## config.mk

```make
export PLATFORM = ihp-sg13g2
export DESIGN_NAME = hazard_ctrl_flat
export DESIGN_NICKNAME = d
export VERILOG_FILES = /design/src/rtl/hazard_ctrl_if.sv /design/src/rtl/hazard_ctrl.sv /design/src/flat_wrapper.sv
export SDC_FILE = /design/constraint.sdc
export NUM_CORES = 1
export LEC_CHECK = 0
export BUFFER_PORTS_ARGS = -buffer_cell sg13g2_buf_2
export CAP_MARGIN = 20
export CORE_ASPECT_RATIO = 1.1
export CORE_MARGIN = 20
export CORE_UTILIZATION = 54
export DETAILED_ROUTE_END_ITERATION = 8
export GPL_TIMING_DRIVEN = 0
export MAX_ROUTING_LAYER = Metal4
export PLACE_DENSITY_LB_ADDON = 0.05
export SLEW_MARGIN = 10
export SYNTH_ARGS = -nofsm -noshare
export SYNTH_HDL_FRONTEND = slang
export SYNTH_SLANG_ARGS = --single-unit
```

## constraint.sdc

```tcl
create_clock -name clk -period 2.1 [get_ports clk]
set_input_delay 0.42 -clock clk [delete_from_list [all_inputs] [get_ports clk]]
set_output_delay 0.42 -clock clk [all_outputs]
set_load 0.1 [all_outputs]
```

## src/rtl/hazard_ctrl_if.sv

```systemverilog
// Pipeline-side signal bundle for the hazard controller.
// The slave modport is the controller's view; the master modport is the pipeline's view.
interface hazard_ctrl_if;
    logic [4:0]  id_rs;
    logic [4:0]  id_rt;
    logic        id_use_rs;
    logic        id_use_rt;
    logic        id_aes;
    logic        ex_memread;
    logic [4:0]  ex_rt;
    logic        branch_taken;
    logic        aes_done;
    logic        pc_write;
    logic        if_id_stall;
    logic        if_id_flush;
    logic        id_ex_flush;
    logic        aes_start;
    logic        aes_busy;
    logic        aes_err;
    logic [31:0] stall_cnt;

    modport slave (
        input  id_rs, id_rt, id_use_rs, id_use_rt, id_aes,
        input  ex_memread, ex_rt, branch_taken, aes_done,
        output pc_write, if_id_stall, if_id_flush, id_ex_flush,
        output aes_start, aes_busy, aes_err, stall_cnt
    );

    modport master (
        output id_rs, id_rt, id_use_rs, id_use_rt, id_aes,
        output ex_memread, ex_rt, branch_taken, aes_done,
        input  pc_write, if_id_stall, if_id_flush, id_ex_flush,
        input  aes_start, aes_busy, aes_err, stall_cnt
    );
endinterface

```

## src/rtl/hazard_ctrl.sv

```systemverilog
// Stall/flush sequencer for the 5-stage MIPS pipeline with the AES coprocessor:
// load-use bubbles, EX-resolved branch flushes, and AES start/done hold with timeout.
module hazard_ctrl #(
    parameter int unsigned TO_W        = 8,
    parameter int unsigned AES_TIMEOUT = 200
) (
    input logic          clk,
    input logic          rst,
    hazard_ctrl_if.slave bus
);

    typedef enum logic [1:0] {IDLE, BUSY, RELEASE} state_t;

    localparam logic [TO_W-1:0] TO_LAST = TO_W'(AES_TIMEOUT - 1);

    state_t          state, state_nxt;
    logic [TO_W-1:0] cnt;
    logic            lu;
    logic            start;
    logic            timeout;

    always_comb begin
        lu = bus.ex_memread && (bus.ex_rt != 5'd0) &&
             ((bus.id_use_rs && (bus.ex_rt == bus.id_rs)) ||
              (bus.id_use_rt && (bus.ex_rt == bus.id_rt)));
    end

    assign timeout = (cnt == TO_LAST);

    always_comb begin
        state_nxt       = state;
        start           = 1'b0;
        bus.pc_write    = 1'b1;
        bus.if_id_stall = 1'b0;
        bus.if_id_flush = 1'b0;
        bus.id_ex_flush = 1'b0;

        case (state)
            IDLE: begin
                // A branch flush or a pending load-use bubble defers the AES start.
                if (!bus.branch_taken && !lu && bus.id_aes) begin
                    start     = 1'b1;
                    state_nxt = BUSY;
                end
            end
            BUSY: begin
                if (bus.aes_done || timeout)
                    state_nxt = RELEASE;
            end
            RELEASE: state_nxt = IDLE;
            default: state_nxt = IDLE;
        endcase

        if (bus.branch_taken) begin
            bus.if_id_flush = 1'b1;
            bus.id_ex_flush = 1'b1;
        end else if (start || lu || state == BUSY) begin
            bus.pc_write    = 1'b0;
            bus.if_id_stall = 1'b1;
            bus.id_ex_flush = 1'b1;
        end

        bus.aes_start = start;
        bus.aes_busy  = (state == BUSY);
    end

    always_ff @(posedge clk or negedge rst) begin
        if (!rst) begin
            state         <= IDLE;
            cnt           <= '0;
            bus.aes_err   <= 1'b0;
            bus.stall_cnt <= '0;
        end else begin
            state <= state_nxt;
            if (start)
                cnt <= '0;
            else if (state == BUSY)
                cnt <= cnt + 1'b1;
            if (state == BUSY && !bus.aes_done && timeout)
                bus.aes_err <= 1'b1;
            if (!bus.pc_write && bus.stall_cnt != '1)
                bus.stall_cnt <= bus.stall_cnt + 32'd1;
        end
    end

endmodule
```

## src/flat_wrapper.sv

```systemverilog
// flat-port wrapper written by rule: the top's interface ports become plain ports
module hazard_ctrl_flat 
#(
    parameter int unsigned TO_W        = 8,
    parameter int unsigned AES_TIMEOUT = 200
)
  (clk, rst, bus_id_rs, bus_id_rt, bus_id_use_rs, bus_id_use_rt, bus_id_aes, bus_ex_memread, bus_ex_rt, bus_branch_taken, bus_aes_done, bus_pc_write, bus_if_id_stall, bus_if_id_flush, bus_id_ex_flush, bus_aes_start, bus_aes_busy, bus_aes_err, bus_stall_cnt);
  hazard_ctrl_if bus_i ();
  input logic clk;
  input logic rst;
  input wire logic [$bits(bus_i.id_rs)-1:0] bus_id_rs;
  input wire logic [$bits(bus_i.id_rt)-1:0] bus_id_rt;
  input wire logic [$bits(bus_i.id_use_rs)-1:0] bus_id_use_rs;
  input wire logic [$bits(bus_i.id_use_rt)-1:0] bus_id_use_rt;
  input wire logic [$bits(bus_i.id_aes)-1:0] bus_id_aes;
  input wire logic [$bits(bus_i.ex_memread)-1:0] bus_ex_memread;
  input wire logic [$bits(bus_i.ex_rt)-1:0] bus_ex_rt;
  input wire logic [$bits(bus_i.branch_taken)-1:0] bus_branch_taken;
  input wire logic [$bits(bus_i.aes_done)-1:0] bus_aes_done;
  output wire logic [$bits(bus_i.pc_write)-1:0] bus_pc_write;
  output wire logic [$bits(bus_i.if_id_stall)-1:0] bus_if_id_stall;
  output wire logic [$bits(bus_i.if_id_flush)-1:0] bus_if_id_flush;
  output wire logic [$bits(bus_i.id_ex_flush)-1:0] bus_id_ex_flush;
  output wire logic [$bits(bus_i.aes_start)-1:0] bus_aes_start;
  output wire logic [$bits(bus_i.aes_busy)-1:0] bus_aes_busy;
  output wire logic [$bits(bus_i.aes_err)-1:0] bus_aes_err;
  output wire logic [$bits(bus_i.stall_cnt)-1:0] bus_stall_cnt;
  assign bus_i.id_rs = bus_id_rs;
  assign bus_i.id_rt = bus_id_rt;
  assign bus_i.id_use_rs = bus_id_use_rs;
  assign bus_i.id_use_rt = bus_id_use_rt;
  assign bus_i.id_aes = bus_id_aes;
  assign bus_i.ex_memread = bus_ex_memread;
  assign bus_i.ex_rt = bus_ex_rt;
  assign bus_i.branch_taken = bus_branch_taken;
  assign bus_i.aes_done = bus_aes_done;
  assign bus_pc_write = bus_i.pc_write;
  assign bus_if_id_stall = bus_i.if_id_stall;
  assign bus_if_id_flush = bus_i.if_id_flush;
  assign bus_id_ex_flush = bus_i.id_ex_flush;
  assign bus_aes_start = bus_i.aes_start;
  assign bus_aes_busy = bus_i.aes_busy;
  assign bus_aes_err = bus_i.aes_err;
  assign bus_stall_cnt = bus_i.stall_cnt;
  hazard_ctrl #(.TO_W(TO_W), .AES_TIMEOUT(AES_TIMEOUT)) u_core (.clk(clk), .rst(rst), .bus(bus_i));
endmodule
```

# After elaboration in Yosys (flattened, before gate mapping)
# Cells that the tools add are included.
# op_classes
reduce_logical,21
addsub,2
eq_ne,7
mux,13
# op_table
operator,n
adder 32 x 1 -> 32 bit (second input constant),1
inequality test 32 bit (second input constant),1
two-way mux 8 bit,2
== test 5 bit,2
logical AND 1 bit,9
adder 8 x 1 -> 8 bit (second input constant),1
== test 8 bit (second input constant),1
two-way mux 1 bit,8
nonzero test 5 bit,1
logical NOT 1 bit,4
logical OR 1 bit,4
two-way mux 2 bit,2
inequality test 2 x 1 -> 1 bit (second input constant),2
one-hot mux 2 bit (2 select lines),1
== test 2 x 1 -> 1 bit (second input constant),1
logical NOT 2 bit,1
AND reduction 2 bit,1
nonzero test 2 bit,1
# word_totals
in_bits,23
reg_bits,43

# Depth between registers and ports, before layout
# Gate-level depths: netlist of the first run.
# depth
word_depth,15
mapped_depth,9
mapped_depth_nobuf,6

# Worst setup path before layout of the first run
# OpenSTA, ideal clock, no wires.
# synth_timing
path_type,input to output
from,input port bus_ex_rt[2]
to,output port bus_if_id_stall
arrival_time_ps,1775
cell_stages,5
n_path_buf,0
path_slack_ps,-95
cell_sequence,or4_1 -> o21ai_1 -> a21o_1 -> or2_1 -> inv_1
# synth_between
elab_chain_len,13
word_cells_on_any_way,17
# synth_lines
item,line,rtl
start: declaration,flat_wrapper.sv:17,input wire logic [$bits(bus_i.ex_rt)-1:0] bus_ex_rt;
"== test 5 bit, on equally long branches","hazard_ctrl.sv:24, hazard_ctrl.sv:25",
"logical AND 1 bit, on equally long branches","hazard_ctrl.sv:24, hazard_ctrl.sv:25",
logical OR 1 bit,hazard_ctrl.sv:24,((bus.id_use_rs && (bus.ex_rt == bus.id_rs)) ||
logical AND 1 bit *,hazard_ctrl.sv:23,lu = bus.ex_memread && (bus.ex_rt != 5'd0) &&
logical NOT 1 bit,hazard_ctrl.sv:41,if (!bus.branch_taken && !lu && bus.id_aes) begin
logical AND 1 bit (2 in a row),hazard_ctrl.sv:41,
two-way mux 1 bit,hazard_ctrl.sv:41,
two-way mux 1 bit,hazard_ctrl.sv:38,case (state)
logical OR 1 bit * (2 in a row),hazard_ctrl.sv:57,end else if (start || lu || state == BUSY) begin
two-way mux 1 bit *,hazard_ctrl.sv:57,
two-way mux 1 bit *,hazard_ctrl.sv:54,if (bus.branch_taken) begin
end: declaration,flat_wrapper.sv:21,output wire logic [$bits(bus_i.if_id_stall)-1:0] bus_if_id_stall;
# Every way passes the cells marked *; elsewhere a longest branch is shown, timed or not.

# Final worst setup path of the first run
# layout_timing
from,input port bus_ex_rt[0]
to,output port bus_aes_start
# layout_between
elab_chain_len,9
word_cells_on_any_way,13
# layout_lines
item,line,rtl
"== test 5 bit, on equally long branches","hazard_ctrl.sv:24, hazard_ctrl.sv:25",
"logical AND 1 bit, on equally long branches","hazard_ctrl.sv:24, hazard_ctrl.sv:25",
logical OR 1 bit,hazard_ctrl.sv:24,
logical AND 1 bit *,hazard_ctrl.sv:23,
logical NOT 1 bit *,hazard_ctrl.sv:41,
logical AND 1 bit * (2 in a row),hazard_ctrl.sv:41,
two-way mux 1 bit *,hazard_ctrl.sv:41,
two-way mux 1 bit *,hazard_ctrl.sv:38,
end: declaration,flat_wrapper.sv:24,output wire logic [$bits(bus_i.aes_start)-1:0] bus_aes_start;
# Marked as above.

==> flow_summary_export.csv, run 1 <==
group,metric,value,unit
outcome,outcome,"finished, final reports clean",
setup_path,cp-start-kind,"input pin",
detailed_routing,wl_per_cell,24.1,µm
setup_path,cpMaxStageDelayCell,"nor4_1",
placement,dpl-instance-area,0.00469,mm²
timing,max_freq,512,MHz
timing,slew_headroom,0.847,
setup_path,critPathMostFrequentCell,"buf_2",
synthesis,syn_avg_cell_area,17.9,µm²
floorplanning,start_util,0.568,
finish,nFillCells,350,
pwr,p_leak,168,nW
global_routing,antenna_found_initial,0,
floorplanning,num_io_pins,62,
detailed_routing,wl_metal2,4.27,mm
synthesis,ys_seq_area_frac,0.520,
worst_hold_path,min_to,"u_core.bus.stall_cnt[7]$_DFFE_PN0P_",
synthesis,syn_inst,227,
cts,cts_made_buffers,9,
cts,htree_levels,3,
timing,report.final.slew_viol_count,0,
worst_hold_path,hold_path_depth,1,
global_routing,grt_max_degree,9,
detailed_routing,firstDrtPassIters,4,
timing,hold_violations,0,
synthesis,yosysWarnings,1,
cts,holdBufCountCts,0,
detailed_routing,wl_metal3,3.16,mm
setup_path,r2r.worst_path.cells,9,
global_routing,grt-ovfl-total,0,
timing,grt_setup_unrepaired,"false",
cts,cts_setup_buffers,0,
floorplanning,fp-row-count,23,
worst_hold_path,hp-class,"reg -> reg",
setup_path,cp_max_fo,4,
cts,cts_root_buf,"buf_4",
cts,insertion_delay,220,ps
synthesis,ys_types,31,
setup_path,r2r_start,"u_core.bus.stall_cnt[0]$_DFFE_PN0P_",
detailed_routing,vias,1824,
placement,detailed_place_hpwl,6.04,mm
global_routing,first_global_vias,1867,
finish,multi_input_area,0.00177,mm²
finish,n_antenna_cell,0,
timing,post-route-period-util,0.929,
setup_path,arrival,1530,ps
setup_path,criticalPathCategory,"in -> out",
timing,tightest_slew,383,ps
timing,layout_min_cycle_time,1950,ps
cts,cts.repair.resized,0,
floorplanning,taps,0,
synthesis,synth.net_count,250,
setup_path,worstPathRequired,1680,ps
synthesis,ys_seq_elements,43,
setup_path,path_cells,"buf_2 -> xor2_1 -> nor4_1 -> a22oi_1 -> o21ai_1 -> nor2_1 -> buf_2",
setup_path,cp_slowest_stage_delay,220,ps
timing,drv_fanout,0,
finish,nets,333,
setup_path,end_kind,"output pin",
detailed_routing,drc_errors,0,
finish,layout-drive-gt1-share,0.252,
synthesis,syn_area,0.00405,mm²
setup_path,r2r_end,"u_core.bus.stall_cnt[25]$_DFFE_PN0P_",
finish,areaGrowthSynthToFinish,19.6,%
run,drv_cap,0,
pwr,vdd_ir_drop_max,6.31,mV
worst_hold_path,hold_start,"u_core.bus.stall_cnt[7]$_DFFE_PN0P_",
global_routing,grt_pass1_wl,11.9,mm
floorplanning,core,0.00714,mm²
global_routing,grtUsageTotal,0.0926,
placement,place.gp.congestion,0.638,
finish,seqCellArea,0.00211,mm²
detailed_routing,ant_nets,0,
detailed_routing,drt-total-wl,7.56,mm
timing,finalSetupViolCount,0,
setup_path,r2r_slack,310,ps
cts,cts_sinks,43,
floorplanning,dieHeight,131,µm
cts,path_clk_slew,40,ps
floorplanning,die_w,123,µm
finish,final_cell_area,0.00485,mm²
cts,cts_tree,"done",
placement,io_buffers,61,
detailed_routing,routed-wl-metal4,131,µm
timing,fin_setup_tns,0,ps
floorplanning,dieArea,0.0160,mm²
timing,skew,3.09,ps
cts,cts_buffer_depth,2,
setup_path,startpoint,"bus_ex_rt[0]",
detailed_routing,dr.first_iter.drc_count,82,
detailed_routing,viasPerCell,5.83,
pwr,power_density,448,mW/mm²
==> power by group <==
| group | internal, mW | switching (mW) | total, mW |
|---|---|---|---|
| Combinational | 0.136 | 0.367 | 0.503 |
| Clock | 0.164 | 0.178 | 0.342 |
| Sequential | 1.25 | 0.0765 | 1.32 |
==> flip-flops by register name (all words and copies together) (netlist names) <==
register              count
u_core.bus.stall_cnt     32
u_core.state              2
u_core.cnt                8
u_core.bus.aes_err        1
==> routing by layer <==
metal / global-route usage / vias to the layer above / part of all wire
Metal4: 0 / 0 / 0.017
Metal1: - / 981 / -
Metal5: - / - / 0
Metal3: 0.0964 / 33 / 0.42
Metal2: 0.180 / 810 / 0.56
==> critical path: cells and delay by family <==
kind                      cells  cell delay [ps]
AOI/OAI and AO/OA             2              360
and+or+nand+nor               2              350
buffers and inverters         2              290
xor gates and xnor gates      1              100
==> cells in the final DEF (no fill, tap or decap), drive strengths merged <==
master  synthesis  layout
a22oi           2       2
nand3          10      10
xor2           18      18
nand4          11      11
a21oi          11      11
a221oi          1       1
a21o            4       4
nor2b           1       1
o21ai           5       5
and2            7       7
nor2           14      14
nor4            9       9
inv            16      21
nand2          14      14
or4             2       2
dfrbpq         43      43
nor3            9       9
xnor2          21      21
or3             1       1
buf             7      88
mux2            2       2
or2             6       6
nand2b          5       5
and3            2       2
and4            6       6
==> kinds of logic (layout without fill, tap and decap cells) <==
| kind of cell | count (synthesis) | count (layout) | synth area share |
|---|---|---|---|
| AND/OR/NAND/NOR | 97 | 97 | 0.232 |
| multiplexers | 2 | 2 | 0.00895 |
| XOR/XNOR | 39 | 39 | 0.140 |
| flip-flops | 43 | 43 | 0.520 |
| AO/OA/AOI/OAI | 23 | 23 | 0.0573 |
| buffers and inverters | 23 | 109 | 0.0425 |
==> stage by stage <==
step,power [mW],setup slack (ps),std cells,utilization,hold slack (ps)
6_report,2.17,148,313,0.679,290
5_1_grt,2.25,46.1,313,0.679,305
4_1_cts,2.18,140,313,0.679,293
3_5_place_dp,1.84,105,299,0.657,282
3_3_place_gp,1.83,120,288,0.646,275
2_1_floorplan,1.71,39.8,227,-,279
==> cells in the mapped netlist <==
master     n  share of area
and4_2     1         0.0040
or2_1      6          0.013
a21oi_1   11          0.025
nor2b_1    1         0.0022
nand2_1   14          0.025
and3_1     2         0.0063
buf_1      2         0.0036
mux2_1     2         0.0090
nor4_2     1         0.0054
and4_1     5          0.018
nor3_2     1         0.0040
nor4_1     8          0.021
o21ai_1    5          0.011
buf_4      2         0.0072
a21o_1     4          0.013
xor2_1    18          0.064
buf_2      2         0.0045
or3_1      1         0.0031
nand3_1   10          0.022
dfrbpq_1  43           0.52
nor2_1    14          0.025
nor3_1     8          0.018
or4_1      2         0.0072
nand2b_1   5          0.011
xnor2_1   21          0.075
a22oi_1    2         0.0054
buf_8      1         0.0058
inv_1     16          0.021
a221oi_1   1         0.0036
and2_1     7          0.016
nand4_1   11          0.030
==> cell type report <==
cell class	instances	area share
clock inverters	5	0.00562
inverters	16	0.0183
clock buffers	9	0.0270
multi-input cells	161	0.366
repair buffers	72	0.131
flip-flops and latches	43	0.435
plain buffers	7	0.0176
==> how the worst max path moves through the flow <==
stage	end	cells after the start
final	bus_aes_start	7
after global routing	bus_aes_start	7
after CTS	bus_aes_start	7
after detailed placement	u_core.bus.stall_cnt[13]$_DFFE_PN0P_	10
after global placement	bus_aes_start	7
after floorplan	bus_if_id_stall	5
Note: power is estimated with default switching activity, not from simulation.
==> inputs of run 2 (changes only) <==
CTS_BUF_LIST = sg13g2_buf_16   (was default)
==> run 2 against run 1 <==
  * Clock power grew to 2.6 times the previous value
  * Cell count stayed put
  * Via count is 0.11% higher
  * Utilization is 3.9 points higher
  * Setup slack worse by 12 ps
  * Flip-flop and latch count stayed put
  * Power is 25% higher
  * Critical path type unchanged
  * Critical path depth stayed put
  * First-iteration DRC count is 4.9% lower
  * Clock skew is 1.9 ps lower
==> flow_summary_export.csv, run 2 (synthesized netlist as in run 1, its figures left out) <==
group,metric,value,unit
timing,finalSetupViolCount,0,
pwr,p_clk_frac,0.324,
pwr,seqPwrFrac,0.490,
timing,drv_fanout,0,
run,drv_cap,0,
cts,cts_made_buffers,9,
floorplanning,core,0.00714,mm²
pwr,power_density,530,mW/mm²
global_routing,grt-ovfl-total,0,
pwr,power_switching,696,µW
cts,cts_tree,"done",
cts,cts_root_buf,"buf_16",
floorplanning,dieArea,0.0160,mm²
detailed_routing,ant_nets,0,
placement,io_buffers,61,
cts,htree_levels,3,
pwr,switching_share,0.256,
detailed_routing,dr.first_iter.drc_count,78,
timing,report.final.slew_viol_count,0,
floorplanning,num_io_pins,62,
pwr,cellInternalPower,2.02,mW
finish,layout-drive-gt1-share,0.252,
setup_path,cpMaxStageDelayCell,"nor4_1",
cts,cts_sinks,43,
cts,path_clk_slew,20,ps
worst_hold_path,hp-class,"reg -> reg",
global_routing,grt_max_degree,9,
finish,reg.largest.list,"u_core.bus.stall_cnt x32, u_core.cnt x8, u_core.state x2",
timing,layout_min_cycle_time,1960,ps
finish,n_antenna_cell,0,
setup_path,cp-start-kind,"input pin",
cts,cts_setup_buffers,0,
outcome,outcome,"finished, final reports clean",
detailed_routing,vias,1826,
placement,place.gp.congestion,0.638,
pwr,comb_power_share,0.186,
pwr,vdd_ir_drop_max,8.27,mV
timing,tightest_slew,400,ps
timing,grt_setup_unrepaired,"false",
detailed_routing,viasPerCell,5.83,
setup_path,cp_slowest_stage_delay,230,ps
floorplanning,start_util,0.568,
cts,holdBufCountCts,0,
timing,skew,1.19,ps
finish,final_cell_mix,"buf_2, dfrbpq_1, xnor2_1, inv_1, xor2_1",
setup_path,path_cells,"buf_2 -> xor2_1 -> nor4_1 -> a22oi_1 -> o21ai_1 -> nor2_1 -> buf_2",
cts,cts_buffer_depth,2,
finish,post-route-util,0.718,
floorplanning,fp-row-count,23,
global_routing,grtUsageTotal,0.0931,
cts,insertion_delay,160,ps
timing,post-route-period-util,0.935,
setup_path,critPathMostFrequentCell,"buf_2",
detailed_routing,drc_errors,0,
finish,top_register,"u_core.bus.stall_cnt",
placement,detailed_place_hpwl,6.04,mm
finish,nets,333,
floorplanning,die_w,123,µm
detailed_routing,firstDrtPassIters,4,
finish,nFillCells,317,
floorplanning,dieHeight,131,µm
setup_path,worstPathRequired,1680,ps
global_routing,grt_pass1_wl,12.0,mm
setup_path,arrival,1540,ps
finish,final_common_cell,"buf_2",
global_routing,antenna_found_initial,0,
global_routing,first_global_vias,1869,
detailed_routing,drt-total-wl,7.66,mm
timing,hold_violations,0,
setup_path,cp_max_fo,4,
setup_path,criticalPathCategory,"in -> out",
cts,cts.repair.resized,0,
setup_path,end_kind,"output pin",
timing,slew_headroom,0.840,
floorplanning,taps,0,
finish,areaGrowthSynthToFinish,26.4,%
setup_path,crit_family,"simple AND/OR/NAND/NOR gates",
finish,largest_reg_flops,32,
pwr,p_leak,162,nW
setup_path,path_buf_inv,2,
timing,max_freq,509,MHz
detailed_routing,wl_per_cell,24.5,µm
timing,fin_setup_tns,0,ps
## run 2: cell types whose count changed in the layout (fill, tap and decap cells not counted)
cell / delta
buf_4: -9
buf_16: +9
## run 2: worst paths after layout
| check | from | to | slack (ps) | cells past startpoint |
|---|---|---|---|---|
| max | bus_ex_rt[0] | bus_aes_start | 140 | 7 |
| min | u_core.bus.stall_cnt[7]$_DFFE_PN0P_ | u_core.bus.stall_cnt[7]$_DFFE_PN0P_ | 280 | 1 |
| max reg2reg | u_core.bus.stall_cnt[0]$_DFFE_PN0P_ | u_core.bus.stall_cnt[24]$_DFFE_PN0P_ | 310 | 9 |
| min reg2reg | u_core.bus.stall_cnt[7]$_DFFE_PN0P_ | u_core.bus.stall_cnt[7]$_DFFE_PN0P_ | 280 | 1 |
| max in group asynchronous | rst | u_core.cnt[1]$_DFFE_PN0P_ | 1080 | 3 |
| min in group asynchronous | rst | u_core.bus.stall_cnt[31]$_DFFE_PN0P_ | 470 | 1 |
## run 2: power groups by stage
stage	Clock, mW	Sequential (mW)	Combinational, mW
2_1_floorplan	0	1.53	0.179
3_3_place_gp	0	1.34	0.493
3_5_place_dp	0	1.34	0.505
4_1_cts	0.891	1.33	0.508
5_1_grt	0.919	1.34	0.535
6_report	0.880	1.33	0.504
## run 2: per-layer routing
| layer | wire length (µm) | global-route usage |
|---|---|---|
| Metal2 | 4410 | 0.182 |
| Metal3 | 3150 | 0.0960 |
| Metal4 | 105 | 0 |
| Metal5 | 0 | - |
## run 2: area by class of cell
type / instances / area (µm²) / area share
plain buffers: 7 / 85.3 / 0.0166
clock buffers: 9 / 408 / 0.0797
clock inverters: 5 / 27.2 / 0.00531
inverters: 16 / 88.9 / 0.0174
multi-input cells: 161 / 1770 / 0.346
flip-flops and latches: 43 / 2110 / 0.411
repair buffers: 72 / 633 / 0.124
## run 2: through the flow
stage	std cells	setup slack [ps]	hold slack [ps]	cell area [µm²]	power, mW
2_1_floorplan	227	39.8	279	4060	1.71
3_3_place_gp	288	120	275	4610	1.83
3_5_place_dp	299	105	282	4690	1.84
4_1_cts	313	142	288	5120	2.73
5_1_grt	313	45.8	298	5120	2.80
6_report	313	137	285	5120	2.71
==> inputs of run 3 (changes only) <==
SETUP_SLACK_MARGIN = 0.2   (was default)
==> run 3 against run 2 <==
  * Non-clock buffer count grew 8
  * Worst hold slack lost 5.6 ps
  * Fmax grew 5.1%
  * Die area is the same
  * Count of clock-buffer cells in the layout is the same
  * Global-route usage grew 0.45 points
  * Via count grew 0.22%
  * Register-to-register slack lost 80 ps
  * Sequential share of layout area shrank 0.88 points
  * Sequential power is essentially flat
==> flow_summary_export.csv, run 3 (synthesized netlist as in run 1, its figures left out) <==
group,metric,value,unit
detailed_routing,dr.first_iter.drc_count,94,
cts,cts_root_buf,"buf_16",
detailed_routing,vias,1830,
placement,dp_slack,159,ps
finish,nets,341,
detailed_routing,firstDrtPassIters,4,
finish,nFillCells,322,
worst_hold_path,hold_start,"u_core.bus.aes_err$_DFFE_PN0P_",
setup_path,arrival,1900,ps
placement,placed_cells,300,
placement,io_buffers,61,
pwr,p_leak,156,nW
timing,setup_ws,232,ps
placement,detailed_place_hpwl,6.16,mm
pwr,cellInternalPower,2.02,mW
floorplanning,start_util,0.568,
setup_path,r2r_start,"u_core.bus.stall_cnt[0]$_DFFE_PN0P_",
cts,path_clk_slew,20,ps
global_routing,grt_max_degree,9,
setup_path,r2r_slack,230,ps
detailed_routing,drt-total-wl,8.00,mm
setup_path,end_kind,"flip-flop",
timing,layout_min_cycle_time,1870,ps
timing,drv_fanout,0,
pwr,switching_share,0.259,
pwr,comb_power_share,0.189,
detailed_routing,ant_nets,0,
finish,layout-drive-gt1-share,0.271,
floorplanning,die_w,123,µm
detailed_routing,drc_errors,0,
pwr,power_density,522,mW/mm²
cts,insertion_delay,160,ps
timing,report.final.slew_viol_count,0,
outcome,outcome,"finished, final reports clean",
pwr,seqPwrFrac,0.489,
floorplanning,num_io_pins,62,
setup_path,worstPathRequired,2130,ps
detailed_routing,wl_metal3,3.13,mm
finish,final_cell_mix,"buf_2, dfrbpq_1, xnor2_1, inv_1, buf_1",
floorplanning,dieHeight,131,µm
run,drv_cap,0,
cts,htree_levels,3,
setup_path,r2r.worst_path.cells,10,
global_routing,grtUsageTotal,0.0976,
cts,cts_buffer_depth,2,
floorplanning,taps,0,
pwr,power_switching,709,µW
detailed_routing,routed-wl-metal4,113,µm
cts,cts_sinks,43,
worst_hold_path,hp-class,"reg -> reg",
placement,place.gp.congestion,0.642,
timing,tightest_slew,340,ps
timing,post-route-period-util,0.890,
floorplanning,dieArea,0.0160,mm²
finish,fin_cells,321,
timing,grt_setup_unrepaired,"true",
setup_path,cp_max_fo,8,
timing,hold_violations,0,
worst_hold_path,min_to,"u_core.bus.aes_err$_DFFE_PN0P_",
pwr,p_clk_frac,0.323,
finish,final_common_cell,"buf_2",
finish,areaGrowthSynthToFinish,29.2,%
detailed_routing,viasPerCell,5.70,
finish,n_antenna_cell,0,
global_routing,first_global_vias,1964,
setup_path,criticalPathCategory,"reg -> reg",
setup_path,cp-start-kind,"flip-flop",
finish,top_register,"u_core.bus.stall_cnt",
timing,max_freq,535,MHz
floorplanning,fp-row-count,23,
finish,reg.largest.list,"u_core.bus.stall_cnt x32, u_core.cnt x8, u_core.state x2",
detailed_routing,wl_metal2,4.76,mm
timing,finalSetupViolCount,0,
timing,skew,3.47,ps
timing,slew_headroom,0.865,
pwr,vdd_ir_drop_max,11.3,mV
global_routing,antenna_found_initial,0,
finish,post-route-util,0.734,
timing,fin_hold_ws,279,ps
timing,fin_setup_tns,0,ps
finish,largest_reg_flops,32,
detailed_routing,wl_per_cell,24.9,µm
global_routing,grt_pass1_wl,12.6,mm
cts,cts_tree,"done",
cts,cts_made_buffers,9,
setup_path,r2r_end,"u_core.bus.stall_cnt[25]$_DFFE_PN0P_",
floorplanning,core,0.00714,mm²
global_routing,grt-ovfl-total,0,
worst_hold_path,hold_path_depth,1,
run 3: metal layers:
| layer | track usage | vias up | part of all wire |
|---|---|---|---|
| Metal2 | 0.195 | 817 | 0.59 |
| Metal1 | - | 994 | - |
| Metal4 | 0 | 0 | 0.014 |
| Metal3 | 0.0979 | 19 | 0.39 |
| Metal5 | - | - | 0 |
run 3: area by class of cell:
cell class / count / area (µm²) / share of cell area
inverter: 16 / 88.9 / 0.0170
sequential: 43 / 2110 / 0.402
clock inverter: 5 / 27.2 / 0.00520
buffer: 7 / 85.3 / 0.0163
clock buffer: 9 / 408 / 0.0780
timing repair buffer: 80 / 706 / 0.135
multi-input combinational: 161 / 1810 / 0.347
run 3: power by group through the flow:
| stage | registers [mW] | clock network, mW | logic, mW |
|---|---|---|---|
| detailed placement | 1.34 | 0 | 0.511 |
| finish | 1.34 | 0.882 | 0.516 |
| CTS | 1.34 | 0.893 | 0.512 |
| global placement | 1.34 | 0 | 0.496 |
| floorplan | 1.53 | 0 | 0.181 |
| global route | 1.35 | 0.928 | 0.546 |
run 3: timing repair:
item                       CTS  global route
setup endpoints to repair    0             8
hold buffers                 0             0
setup buffers                0             7
resized for setup            0             4
run 3: worst max path at each step:
stage                                              from                                   end  slack (ps)  depth (start not counted)
floorplan                                  bus_ex_rt[0]                       bus_id_ex_flush         140                          4
global placement                           bus_ex_rt[0]                         bus_aes_start         200                          7
detailed placement                         bus_ex_rt[0]  u_core.bus.stall_cnt[13]$_DFFE_PN0P_         160                         10
CTS                                        bus_ex_rt[0]                         bus_aes_start         210                          7
global route        u_core.bus.stall_cnt[0]$_DFFE_PN0P_  u_core.bus.stall_cnt[25]$_DFFE_PN0P_         150                         10
finish              u_core.bus.stall_cnt[0]$_DFFE_PN0P_  u_core.bus.stall_cnt[25]$_DFFE_PN0P_         230                         10
run 3: worst max-delay path, stage by stage, from the launching register on:
cell and delay, ps:
dfrbpq_1 240, and4_1 190, buf_8 90, nand3_1 150, buf_4 120, buf_1 140
or4_1 270, nor4_2 180, buf_2 130, and3_1 130, xor2_1 90
run 3: stage by stage:
stage	total power, mW	instance area, µm²
5_1_grt	2.82	5240
6_report	2.73	5240
4_1_cts	2.74	5160
3_3_place_gp	1.83	4640
3_5_place_dp	1.85	4720
2_1_floorplan	1.71	4080
